File: config.mk
export PLATFORM = ihp-sg13g2
export DESIGN_NAME = fp_mul_arbiter
export DESIGN_NICKNAME = d
export VERILOG_FILES = /design/src/rtl/fp_mul_arbiter.sv
export SDC_FILE = /design/constraint.sdc
export NUM_CORES = 1
export LEC_CHECK = 0
export BUFFER_PORTS_ARGS = -buffer_cell sg13g2_buf_2
export CAP_MARGIN = 30
export CORE_MARGIN = 20
export CORE_UTILIZATION = 42
export CTS_CLUSTER_SIZE = 7
export DETAILED_ROUTE_END_ITERATION = 10
export GPL_TIMING_DRIVEN = 0
export PLACE_DENSITY = 0.72
export RECOVER_POWER = 50
export SETUP_SLACK_MARGIN = 0.15
export SLEW_MARGIN = 20
export SYNTH_ARGS = -nofsm -noshare
export SYNTH_HDL_FRONTEND = slang
export SYNTH_SLANG_ARGS = --single-unit
File: constraint.sdc
create_clock -name clk -period 1.38 [get_ports clk]
set_input_delay 0.138 -clock clk [delete_from_list [all_inputs] [get_ports clk]]
set_output_delay 0.138 -clock clk [all_outputs]
set_load 0.01 [all_outputs]
File: src/rtl/fp_mul_arbiter.sv
// Round-robin arbiter that time-shares one combinational FP multiplier among
// N_REQ requesters, with registered results and completion/error counters.
module fp_mul_arbiter #(
    parameter int N_REQ = 4,
    parameter int WIDTH = 32,
    parameter int CNT_W = 16
) (
    input  logic                   clk,
    input  logic                   rst_n,
    input  logic [N_REQ-1:0]       req_valid,
    output logic [N_REQ-1:0]       req_ready,
    input  logic [N_REQ*WIDTH-1:0] req_a,
    input  logic [N_REQ*WIDTH-1:0] req_b,
    output logic [N_REQ-1:0]       rsp_valid,
    input  logic [N_REQ-1:0]       rsp_ready,
    output logic [WIDTH-1:0]       rsp_data,
    output logic                   rsp_flag,
    output logic [WIDTH-1:0]       mul_a,
    output logic [WIDTH-1:0]       mul_b,
    input  logic [WIDTH-1:0]       mul_out,
    input  logic                   mul_flag,
    output logic                   busy,
    output logic [CNT_W-1:0]       op_count,
    output logic [CNT_W-1:0]       err_count
);

    localparam int IDX_W = (N_REQ > 1) ? $clog2(N_REQ) : 1;

    // Handshakes: a transfer happens on an edge where valid and ready are both
    // high for the same requester; ready never depends on anything but state
    // and req_valid, and responses are held until rsp_ready[gnt_idx] is seen.
    typedef enum logic [1:0] {
        IDLE = 2'd0,
        CALC = 2'd1,
        RESP = 2'd2
    } state_t;

    state_t           state;
    logic [IDX_W-1:0] rr_ptr;
    logic [IDX_W-1:0] gnt_idx;
    logic [WIDTH-1:0] op_a;
    logic [WIDTH-1:0] op_b;

    logic             grant_found;
    logic [IDX_W-1:0] grant_idx;
    logic [IDX_W-1:0] next_ptr;
    int               cand;
    logic [IDX_W-1:0] cand_idx;

    // First valid requester at or after rr_ptr, wrapping modulo N_REQ.
    always_comb begin
        grant_found = 1'b0;
        grant_idx   = '0;
        cand        = 0;
        cand_idx    = '0;
        for (int i = 0; i < N_REQ; i++) begin
            cand = int'(rr_ptr) + i;
            if (cand >= N_REQ) begin
                cand = cand - N_REQ;
            end
            cand_idx = cand[IDX_W-1:0];
            if (!grant_found && req_valid[cand_idx]) begin
                grant_found = 1'b1;
                grant_idx   = cand_idx;
            end
        end
    end

    always_comb begin
        next_ptr = '0;
        if (int'(grant_idx) != N_REQ - 1) begin
            next_ptr = grant_idx + IDX_W'(1);
        end
    end

    always_comb begin
        req_ready = '0;
        if (state == IDLE && grant_found) begin
            req_ready[grant_idx] = 1'b1;
        end
    end

    always_comb begin
        rsp_valid = '0;
        if (state == RESP) begin
            rsp_valid[gnt_idx] = 1'b1;
        end
    end

    assign mul_a = op_a;
    assign mul_b = op_b;
    assign busy  = (state != IDLE);

    always_ff @(posedge clk or negedge rst_n) begin
        if (!rst_n) begin
            state     <= IDLE;
            rr_ptr    <= '0;
            gnt_idx   <= '0;
            op_a      <= '0;
            op_b      <= '0;
            rsp_data  <= '0;
            rsp_flag  <= 1'b0;
            op_count  <= '0;
            err_count <= '0;
        end else begin
            case (state)
                IDLE: begin
                    if (grant_found) begin
                        op_a    <= req_a[grant_idx*WIDTH +: WIDTH];
                        op_b    <= req_b[grant_idx*WIDTH +: WIDTH];
                        gnt_idx <= grant_idx;
                        rr_ptr  <= next_ptr;
                        state   <= CALC;
                    end
                end
                CALC: begin
                    rsp_data <= mul_out;
                    rsp_flag <= mul_flag;
                    state    <= RESP;
                end
                RESP: begin
                    if (rsp_ready[gnt_idx]) begin
                        op_count <= op_count + CNT_W'(1);
                        if (rsp_flag && (err_count != {CNT_W{1'b1}})) begin
                            err_count <= err_count + CNT_W'(1);
                        end
                        state <= IDLE;
                    end
                end
                default: state <= IDLE;
            endcase
        end
    end

endmodule
==> summary.txt, run 1 <==
STA
  – Final setup viols: 70
  – Worst Skew: ~0.017 ns
  – Worst hold slack: 0.05120 ns
  – RSZ-0062 raised after global routing: yes
  – Setup ws final: -0.2952 ns
  – Setup TNS: -11.88 ns
  – Final Hold Fails: 0
  – Crit share post-route: 121.4%
  – Max Clock Freq: 596.9 MHz
  – Fin crit period: 1.675 ns
  – Worst-margin pin slew: 0.2999 ns
  – Max Slew Vio Count: 0
  – Max-fanout violation count: 1
  – Rel. slew slack: 88.04%

Clock tree
  – Worst-path clk slew: 0.03 ns
  – Clk Latency, worst-skew pair: 0.38 ns
  – H-tree level count: 5
  – CTS tree: built
  – CTS Buffer Depth: 3
  – CTS sink count: about 140
  – CTS root buffer: buf_8
  – Cts bufs inserted: 49

Power
  – Leak Pwr: 862.3 nW
  – Flop pwr share: 32.0%
  – PwrDens: 971.8 mW/mm^2
  – Logic pwr share: 48.3%
  – Tot Pwr: 25.47 mW
  – Peak VDD IR: 10.76 mV
  – Sw Share: 30.30%
  – Int Pwr: 17.75 mW
  – NetSw: 7.716 mW
  – Clock network fraction of design power: 19.7%

Detailed routing
  – Vias per cell: 6.769
  – Detailed-router iteration count before antenna repair: 5
  – Antenna viol nets, final: 0
  – DR WL Metal3: roughly 29000 um
  – DRT iter0 DRCs: approximately 1100
  – Metal2 wire length: 31480 um
  – Remaining DRCs: 0
  – Wire per inst: about 40 um
  – Routed vias: 11180
  – Metal4 routed WL: 6554 um
  – Routed WL: 66780 um

Worst setup path
  – Worst Path Required: 1.24 ns
  – CP Class: register to output port
  – Arrival @ worst endpoint: around 1.5 ns
  – Crit end category: output port
  – CP Launch Type: register
  – Max FO, Critical Path: 7

Yosys
  – Seq/Total Area, Yosys: 44.55%
  – Ys Warns: 1
  – Post-synth top area cell: dfrbpq_1
  – Mapped Cells: 919
  – Compound-Gate Fraction of Synth Area: 18.80%
  – Synth Register Bits: 135
  – Mapped Area: 0.01485 mm^2
  – Post-Syn Nets: 1218
  – Synth top area cells: dfrbpq_1 45%, nand3_1 8.5%, o21ai_1 8.1%
  – Xor and xnor area share after synthesis: 3.031%
  – Simple-Gate Fraction of Synth Area: 22.28%
  – Post-synthesis mux area share: under 10%
  – Main combinational cell family by area after synthesis: simple AND/OR/NAND/NOR gates
  – Syn Area/Cell: 16.15 um^2
  – Number of library cell types mapped by synthesis: 31
  – Yosys top cell area share: about 45%

Floorplan
  – Standard-cell rows: 49
  – Core Region: 0.03476 mm^2
  – Tap Count: 0
  – Initial Util: 42.71%
  – Die Height: 228.0 um
  – Die W: about 230 um
  – Die area: 0.05199 mm^2
  – Ports: between 400 and 500

Outcome
  – Failing checks: max-fanout violations, negative setup slack
  – Outcome: finished with violations

Global route
  – Largest net degree at the start of global routing: 17
  – GR Util All Layers: between 15 and 20%
  – Vias in the first global route: 10790
  – Initial antenna violation count: 0
  – Total congestion overflow: 0
  – First-pass GRT wire length: 90170 um

Placed design
  – I/O Buffers: around 440
  – Final GP Congestion: 0.6551
  – HPWL Detailed: 45580 um

Min path
  – HP Class: input pin to register

Final layout
  – Antenna diodes: 0
  – Fill count: 1333
  – Final layout net count: 1945
  – Syn-to-layout area delta: 76.53%
  – Share of layout cells above drive strength 1: a little over two fifths

Job
  – Maxcap violations: 0
[stage by stage]
| stage | setup slack [ns] | instances | util (%) | area, um^2 |
|---|---|---|---|---|
| 2_1_floorplan | 0.1356 | 919 | - | 14850 |
| 3_3_place_gp | -0.7163 | 1355 | 54.10 | 18810 |
| 3_5_place_dp | -0.5002 | 1471 | 56.52 | 19650 |
| 6_report | -0.2952 | 1652 | 75.39 | 26210 |
| 5_1_grt | -0.3500 | 1652 | 75.39 | 26210 |
| 4_1_cts | -0.1415 | 1615 | 71.84 | 24970 |
[routing by layer]
metal / GRT usage, % / vias up / part of all wire, %
Metal1: - / 4966 / -
Metal2: 38.80 / 5413 / 47
Metal3: 24.34 / 780 / 43
Metal4: 2.177 / 23 / 9.8
Metal5: 0 / - / 0.28
[logic make-up (layout without fill, tap and decap cells)]
kind of cell / after synthesis / count (layout)
simple gates: 334 / 334
compound gates: 267 / 267
flops: 135 / 135
buf+inv: 117 / 850
mux: 35 / 35
xor+xnor: 31 / 31
[final cells by class]
cell class,count,area (um^2),area share (%)
clock inverter,7,38.10,0.1454
inverter,10,67.13,0.2562
buffer,107,2322,8.862
multi-input combinational,667,7521,28.70
clock buffer,50,1511,5.767
sequential,135,6626,25.28
timing repair buffer,676,8121,30.99
[final timing paths]
kind                         startpoint      endpoint  slack [ns]  cells past startpoint
hold / removal                req_a[51]     mul_a[19]        0.05                      4
setup / recovery              rr_ptr[1]  req_ready[3]       -0.30                      9
max in group asynchronous         rst_n   op_count[9]        0.17                      6
setup reg to reg              rr_ptr[1]     mul_a[31]       -0.27                     13
hold reg to reg            op_count[15]  op_count[15]        0.28                      1
min in group asynchronous         rst_n     mul_a[18]        0.35                      3
[layout by cell type, fill, tap and decap left out, types with 3 or more instances in the layout]
master           n
nor2_2           5
and2_1          69
buf_2          419
or3_1           64
nand3_1        139
nand2b_1         5
mux2_1          34
nand2_1          6
a21oi_1         28
a21o_1           4
buf_4           18
dfrbpq_2         7
a21oi_2         38
or2_1            5
nand2_2          8
nand3b_1         3
buf_16          81
nor3_2           8
o21ai_1        133
nand4_1          7
dfrbpq_1       128
dlygate4sd3_1   33
xnor2_1         23
and4_1           5
nor2b_2          3
a221oi_1        64
xor2_1           8
inv_1           16
buf_8          100
buf_1          182
[registers in the layout (all words and copies together), names as in the netlist]
| name | cells |
|---|---|
| mul_b | 32 |
| gnt_idx | 2 |
| rsp_data | 32 |
| mul_a | 32 |
| err_count | 16 |
| op_count | 16 |
| rsp_flag | 1 |
| rr_ptr | 2 |
| state | 2 |
[cell usage after synthesis]
| cell type | count |
|---|---|
| a21o_1 | 4 |
| a21oi_1 | 65 |
| a21oi_2 | 1 |
| a221oi_1 | 64 |
| and2_1 | 69 |
| and3_1 | 1 |
| and4_1 | 5 |
| buf_1 | 39 |
| buf_2 | 58 |
| buf_4 | 8 |
| buf_8 | 2 |
| dfrbpq_1 | 135 |
| inv_1 | 9 |
| inv_2 | 1 |
| mux2_1 | 34 |
| mux4_1 | 1 |
| nand2_1 | 14 |
| nand2b_1 | 5 |
| nand3_1 | 139 |
| nand3b_1 | 3 |
| nand4_1 | 7 |
| nor2_1 | 6 |
| nor2b_1 | 4 |
| nor3_1 | 6 |
| nor3_2 | 3 |
| nor4_1 | 3 |
| o21ai_1 | 133 |
| or2_1 | 5 |
| or3_1 | 64 |
| xnor2_1 | 23 |
| xor2_1 | 8 |
[power by group through the flow]
stage	Clock (mW)	Sequential [mW]	Combinational (mW)
floorplan	0	8.29	4.09
global placement	0	8.07	7.23
detailed placement	0	8.09	7.83
CTS	4.97	8.08	10.8
global route	5.23	8.22	12.9
finish	5.03	8.14	12.3
[worst max-delay path: stages, from the launching register on]
cell and delay, ns:
dfrbpq_1 0.18, buf_8 0.08, or2_1 0.09, a21o_1 0.15
nand4_1 0.21, buf_2 0.16, buf_8 0.09, buf_16 0.07
nor2_2 0.04, buf_2 0.09
[timing repair]
item,CTS,global route
setup buffers,54,37
hold endpoints to repair,33,0
gates resized for setup,365,112
pin swaps,114,139
setup endpoints to repair,102,128
hold buffers,33,0
Power figures use the tool's default switching activity.
==> run 2: changes to the inputs <==
--- a/config.mk
+++ b/config.mk
@@ -11,7 +11,7 @@
 export CORE_UTILIZATION = 42
 export CTS_CLUSTER_SIZE = 7
 export DETAILED_ROUTE_END_ITERATION = 10
-export GPL_TIMING_DRIVEN = 0
+export GPL_TIMING_DRIVEN = 1
 export PLACE_DENSITY = 0.72
 export RECOVER_POWER = 50
 export SETUP_SLACK_MARGIN = 0.15
==> summary.txt, run 2 (synthesized netlist as in run 1, its figures left out) <==
Placed design
  – HPWL Detailed: 41660 um (-8.6%)
  – I/O Buffers: 436 (unchanged)
  – Final GP Congestion: 0.6488 (-0.96%)
  – Post-Place Setup Slack: -0.06175 ns (+0.4385 ns)

STA
  – Setup ws final: -0.1388 ns (+0.1565 ns)
  – Worst-margin pin slew: 0.2947 ns (-0.005227 ns)
  – Fin crit period: 1.519 ns (-0.1565 ns)
  – Worst Skew: 0.009856 ns (-0.007400 ns)
  – RSZ-0062 raised after global routing: yes
  – Rel. slew slack: 88.25% (+0.21 points)
  – Final setup viols: 53 (-24%)
  – Max-fanout violation count: 1 (unchanged)
  – Max Slew Vio Count: 0 (unchanged)
  – Max Clock Freq: 658.4 MHz (+10%)
  – Final Hold Fails: 0 (unchanged)
  – Crit share post-route: 110.1% (-11 points)

Power
  – Peak VDD IR: 16.50 mV (+53%)
  – PwrDens: 956.7 mW/mm^2 (-1.6%)
  – Leak Pwr: 913.0 nW (+5.9%)
  – Tot Pwr: 23.49 mW (-7.8%)

Floorplan
  – Die Height: 228.0 um (unchanged)
  – Die W: 228.0 um (unchanged)
  – Ports: 437 (unchanged)
  – Initial Util: 42.71% (unchanged)
  – Die area: 0.05199 mm^2 (unchanged)
  – Tap Count: 0 (unchanged)
  – Core Region: 0.03476 mm^2 (unchanged)
  – Standard-cell rows: 49 (unchanged)

Worst setup path
  – Top delay family on crit path: buffers and inverters
  – Max FO, Critical Path: 7 (unchanged)
  – CP Launch Type: register
  – CP max-delay cell: dfrbpq_2
  – Crit path buf inv count: 7 (+2)
  – Arrival @ worst endpoint: 1.77 ns (+0.23 ns)
  – CP Class: register to register
  – Crit end category: register
  – Most used cell, CP: buf_8
  – Critical-path cell list: or2_1 > buf_2 > buf_1 > a21oi_2 > buf_8 > buf_8 > buf_8 > buf_16 > buf_1 > o21ai_1 > a221oi_1 > or3_1
  – Worst Path Required: 1.63 ns (+0.39 ns)
  – CP max stage delay: 0.20 ns (about the same)

Detailed routing
  – Routed vias: 10510 (-6.0%)
  – DRT iter0 DRCs: 859 (-23%)
  – Wire per inst: 35.87 um (-11%)
  – Remaining DRCs: 0 (unchanged)
  – Detailed-router iteration count before antenna repair: 5 (unchanged)
  – Routed WL: 58360 um (-13%)
  – Antenna viol nets, final: 0 (unchanged)
  – Vias per cell: 6.462 (-4.5%)

Global route
  – GR Util All Layers: 14.16% (-1.7 points)
  – Largest net degree at the start of global routing: 17 (unchanged)
  – First-pass GRT wire length: 81660 um (-9.4%)
  – Total congestion overflow: 0 (unchanged)
  – Vias in the first global route: 10540 (-2.3%)
  – Initial antenna violation count: 0 (unchanged)

Clock tree
  – CTS tree: built
  – Cts bufs inserted: 49 (unchanged)
  – Worst-path clk slew: 0.02 ns (about the same)
  – CTS root buffer: buf_8
  – Clk Latency, worst-skew pair: 0.37 ns (about the same)
  – CTS sink count: 135 (unchanged)
  – H-tree level count: 5 (unchanged)
  – CTS Buffer Depth: 3 (unchanged)

Job
  – Maxcap violations: 0 (unchanged)

Final layout
  – Final layout net count: 1921 (-1.2%)
  – Commonest non-fill, non-tap cell in the layout: buf_2
  – Most frequent cells in the layout: 443 x buf_2, 174 x buf_1, 139 x nand3_1
  – Syn-to-layout area delta: 65.39%
  – Share of layout cells above drive strength 1: 40.50% (-1.3 points)
  – Fin util: 70.63% (-4.8 points)
  – Antenna diodes: 0 (unchanged)

Min path
  – HP Class: input pin to register

Outcome
  – Outcome: finished with violations
  – Failing checks: max-fanout violations, negative setup slack
==> run 2: cell types whose count changed in the layout (fill, tap and decap cells not counted), moves of 3 or more <==
| cell | previous run | this run |
|---|---|---|
| buf_16 | 81 | 48 |
| buf_2 | 419 | 443 |
| a21oi_1 | 28 | 41 |
| a21oi_2 | 38 | 25 |
| buf_8 | 100 | 90 |
| buf_1 | 182 | 174 |
| dfrbpq_1 | 128 | 125 |
| dfrbpq_2 | 7 | 10 |
| nand2_1 | 6 | 9 |
| nand2_2 | 8 | 5 |
| nor3_1 | 1 | 4 |
| nor3_2 | 8 | 5 |
==> run 2: metal layers <==
layer / global-route usage [%] / vias up / routed length [um]
Metal3: 21.97 / 581 / 25480
Metal5: 0 / - / 24
Metal4: 2.126 / 4 / 4679
Metal1: - / 4914 / -
Metal2: 34.10 / 5015 / 28180
==> run 2: report_power, final <==
group / total (mW) / internal [mW] / switching [mW]
logic: 10.3 / 5.63 / 4.71
clock network: 4.92 / 3.45 / 1.47
registers: 8.23 / 7.54 / 0.686
==> run 2: worst min-delay path, delay by kind of cell <==
kind                   cells  cell delay (ns)
AO/OA/AOI/OAI              2             0.11
AND/OR/NAND/NOR            1             0.07
buffers and inverters      1             0.05
==> run 2: timing repair <==
item	in CTS	in global routing
endpoints found under the hold margin	33	0
hold buffers	33	0
gates resized for setup	198	90
endpoints found under the setup margin	80	92
setup buffers	39	34
pin swaps	126	159
==> run 2: worst paths after layout <==
| check | from | depth (start not counted) | to | slack, ns |
|---|---|---|---|---|
| max reg2reg | rr_ptr[0] | 12 | mul_a[17] | -0.14 |
| max in group asynchronous | rst_n | 3 | gnt_idx[0] | 0.59 |
| max | rr_ptr[0] | 12 | mul_a[17] | -0.14 |
| min reg2reg | op_count[15] | 1 | op_count[15] | 0.29 |
| min in group asynchronous | rst_n | 1 | mul_b[12] | 0.20 |
| min | req_b[46] | 4 | mul_b[14] | 0.07 |
==> run 2: area by class of cell <==
| cell class | count | area, um^2 |
|---|---|---|
| flip-flops and latches | 135 | 6632 |
| multi-input cells | 667 | 7415 |
| fillers | 1489 | 10210 |
| inverters | 10 | 56.25 |
| repair buffers | 759 | 8907 |
| clock buffers | 49 | 1504 |
| clock inverters | 7 | 38.10 |
==> run 2: stage by stage <==
stage                     hold slack, ns  setup TNS, ns  instance area [um^2]  cells
after floorplan                   0.2350              0                 14850    919
after global placement            0.2719              0                 19800   1463
after detailed placement          0.2701        -0.3237                 19820   1465
after CTS                        0.03620        -0.7204                 23780   1593
after global routing             0.06216         -7.153                 24550   1627
final                            0.07011         -3.171                 24550   1627
==> run 3: changes to the inputs <==
--- a/config.mk
+++ b/config.mk
@@ -5,14 +5,15 @@
 export SDC_FILE = /design/constraint.sdc
 export NUM_CORES = 1
 export LEC_CHECK = 0
+export ABC_AREA = 1
 export BUFFER_PORTS_ARGS = -buffer_cell sg13g2_buf_2
 export CAP_MARGIN = 30
 export CORE_MARGIN = 20
-export CORE_UTILIZATION = 42
+export CORE_UTILIZATION = 40
 export CTS_CLUSTER_SIZE = 7
 export DETAILED_ROUTE_END_ITERATION = 10
-export GPL_TIMING_DRIVEN = 1
-export PLACE_DENSITY = 0.72
+export GPL_TIMING_DRIVEN = 0
+export PLACE_DENSITY = 0.71
 export RECOVER_POWER = 50
 export SETUP_SLACK_MARGIN = 0.15
 export SLEW_MARGIN = 20
==> summary.txt, run 3 <==
Clock tree
  – CTS sink count: 135 (unchanged)
  – CTS tree: built
  – CTS Buffer Depth: 3 (unchanged)
  – CTS root buffer: buf_8
  – Clk Latency, worst-skew pair: 0.37 ns (about the same)
  – H-tree level count: 5 (unchanged)
  – Worst-path clk slew: 0.03 ns (about the same)
  – Cts bufs inserted: 49 (unchanged)

Yosys
  – Post-synth top cells: 193 x nand3_1, 156 x nor2_1, 135 x dfrbpq_1
  – Mapped Area: 0.01390 mm^2 (-6.4%)
  – Most used flip-flop cell after synthesis: dfrbpq_1
  – Yosys top cell area share: 47.59% (+3.0 points)
  – Mapped Cells: 957 (+4.1%)
  – Main combinational cell family by area after synthesis: simple AND/OR/NAND/NOR gates
  – Synth top area cells: dfrbpq_1 48%, nand3_1 13%, nor2_1 8.1%
  – Seq/Total Area, Yosys: 47.59% (+3.0 points)
  – Post-Syn Nets: 1256 (+3.1%)
  – Most numerous cell in the Yosys netlist: nand3_1
  – Syn Area/Cell: 14.52 um^2 (-10%)
  – Number of library cell types mapped by synthesis: 25 (-19%)
  – Compound-Gate Fraction of Synth Area: 5.418% (-13 points)
  – Post-synthesis mux area share: 4.309% (-0.10 points)
  – Post-synth top area cell: dfrbpq_1
  – Simple-Gate Fraction of Synth Area: 35.44% (+13 points)
  – Xor and xnor area share after synthesis: 2.193% (-0.84 points)
  – Synth Register Bits: 135 (unchanged)
  – Ys Warns: 1 (unchanged)

STA
  – Max Clock Freq: 503.8 MHz (-23%)
  – Worst Skew: 0.007164 ns (-0.002692 ns)
  – Fin crit period: 1.985 ns (+0.4660 ns)
  – Setup ws final: -0.6048 ns (-0.4660 ns)
  – Max Slew Vio Count: 0 (unchanged)
  – Max-fanout violation count: 1 (unchanged)
  – Final Hold Fails: 0 (unchanged)
  – Worst-margin pin slew: 0.2690 ns (-0.02566 ns)
  – RSZ-0062 raised after global routing: yes
  – Final setup viols: 95 (+79%)
  – Crit share post-route: 143.8% (+34 points)
  – Rel. slew slack: 89.27% (+1.0 points)

Outcome
  – Failing checks: max-fanout violations, negative setup slack
  – Outcome: finished with violations

Min path
  – Hold Path Stages: 5 (+1)
  – Worst Hold End: mul_b[5]
  – HP Class: input pin to register
  – Hold Startpoint: req_b[101]

Detailed routing
  – Remaining DRCs: 0 (unchanged)
  – DRT iter0 DRCs: 558 (-35%)
  – Routed WL: 56850 um (-2.6%)
  – Detailed-router iteration count before antenna repair: 5 (unchanged)
  – Routed vias: 9759 (-7.2%)
  – Wire per inst: 33.36 um (-7.0%)
  – Antenna viol nets, final: 0 (unchanged)
  – Vias per cell: 5.727 (-11%)

Global route
  – Total congestion overflow: 0 (unchanged)
  – Largest net degree at the start of global routing: 17 (unchanged)
  – GR Util All Layers: 14.15% (about the same)
  – Vias in the first global route: 9862 (-6.4%)
  – Initial antenna violation count: 0 (unchanged)
  – First-pass GRT wire length: 79860 um (-2.2%)

Final layout
  – Antenna diodes: 0 (unchanged)
  – Share of layout cells above drive strength 1: 45.60% (+5.1 points)
  – Syn-to-layout area delta: 78.94%
  – Fill count: 1488 (-0.067%)
  – Final Non-Filler Cells: 1704 (+4.7%)
  – Most frequent cells in the layout: 438 x buf_2, 193 x nand3_1, 171 x buf_1
  – Final layout net count: 1995 (+3.9%)
  – Commonest non-fill, non-tap cell in the layout: buf_2

Floorplan
  – Core Region: 0.03370 mm^2 (-3.0%)
  – Initial Util: 41.23% (-1.5 points)
  – Ports: 437 (unchanged)
  – Standard-cell rows: 48 (-2.0%)
  – Die W: 226.4 um (-0.71%)
  – Die area: 0.05125 mm^2 (-1.4%)
  – Tap Count: 0 (unchanged)
  – Die Height: 226.4 um (-0.71%)

Worst setup path
  – Max FO, Critical Path: 8 (+1)
  – Crit end category: register
  – R2r worst-path depth: 22 (+10)
  – Reg2reg end: mul_b[14]
  – Worst Path Required: 1.63 ns (about the same)
  – RR Startpoint: rr_ptr[0]
  – Arrival @ worst endpoint: 2.23 ns (+0.46 ns)
  – Register-to-Register Setup Slack: -0.60 ns (-0.47 ns)
  – CP Launch Type: register
  – CP Class: register to register

Placed design
  – Final GP Congestion: 0.6524 (+0.55%)
  – I/O Buffers: 436 (unchanged)
  – HPWL Detailed: 42890 um (+3.0%)
  – Placed cell count: 1476 (+0.75%)

Job
  – Maxcap violations: 0 (unchanged)
## run 3: area by class of cell
type | instances | area [um^2] | area share (%)
Buffer | 64 | 1412 | 5.677
Clock buffer | 52 | 1526 | 6.136
Timing Repair Buffer | 688 | 7914 | 31.83
Inverter | 32 | 217.7 | 0.8756
Clock inverter | 7 | 38.10 | 0.1532
Multi-Input combinational cell | 726 | 7127 | 28.66
Sequential cell | 135 | 6632 | 26.67
## run 3: kinds of logic (layout without fill, tap and decap cells)
group | count (synthesis) | count (layout)
XOR/XNOR | 21 | 21
flip-flops | 135 | 135
AO/OA/AOI/OAI | 83 | 83
multiplexers | 33 | 33
buffers and inverters | 96 | 843
AND/OR/NAND/NOR | 589 | 589
## run 3: repair_timing
action / in CTS / in global routing
setup buffers: 107 / 29
hold buffers: 33 / 0
gates resized for setup: 249 / 76
pin swaps: 53 / 64
endpoints found under the hold margin: 33 / 0
setup endpoints to repair: 95 / 122
## run 3: worst max path at each step
stage / start / endpoint / slack [ns] / cells past startpoint
after global placement: rst_n / rsp_data[23] / -0.74 / 1
after CTS: rr_ptr[0] / req_ready[1] / -0.54 / 16
final: rr_ptr[0] / mul_b[14] / -0.60 / 22
after detailed placement: rr_ptr[0] / mul_b[0] / -1.51 / 19
after global routing: rr_ptr[0] / gnt_idx[0] / -0.73 / 24
after floorplan: err_count[0] / err_count[4] / -0.21 / 12
## run 3: critical path, cell delays in order, from the launching register on
cell and delay [ns]:
dfrbpq_2 0.19, buf_8 0.08, buf_16 0.07, buf_1 0.07
a21oi_2 0.10, nand2_1 0.09, and2_2 0.11, nand2_1 0.06
nand3_1 0.12, nand2_2 0.08, buf_8 0.09, buf_16 0.07
buf_16 0.07, nor2_2 0.03, buf_8 0.07, buf_16 0.08
buf_16 0.07, buf_16 0.07, buf_16 0.08, nand2_2 0.03
nand3_1 0.09, nor2b_1 0.08, nor2_1 0.05
## run 3: routing by layer
layer / track usage [%] / share of wire, % / wire length (um) / vias up
Metal1: - / - / - / 4777
Metal2: 34.67 / 50 / 28530 / 4633
Metal3: 22.87 / 45 / 25750 / 345
Metal4: 0.3427 / 4.4 / 2525 / 4
Metal5: 0 / 0.083 / 47 / -
## run 3: per-stage QoR
stage | util [%] | TNS [ns] | instance area [um^2] | setup WS [ns] | hold slack [ns]
2_1_floorplan | - | -3.180 | 14750 | -0.2121 | 0.2350
3_3_place_gp | 55.50 | -120.27 | 18710 | -0.7364 | 0.2717
3_5_place_dp | 57.29 | -99.50 | 19310 | -1.507 | 0.2846
4_1_cts | 71.40 | -35.38 | 24070 | -0.5360 | 0.0002594
5_1_grt | 73.78 | -52.91 | 24870 | -0.7319 | 0.008506
6_report | 73.78 | -42.33 | 24870 | -0.6048 | 0.03264
Power of run 3 is left out: the tool's default activity adds up to more than one toggle a clock period on the data nets, which glitch-free logic cannot reach.
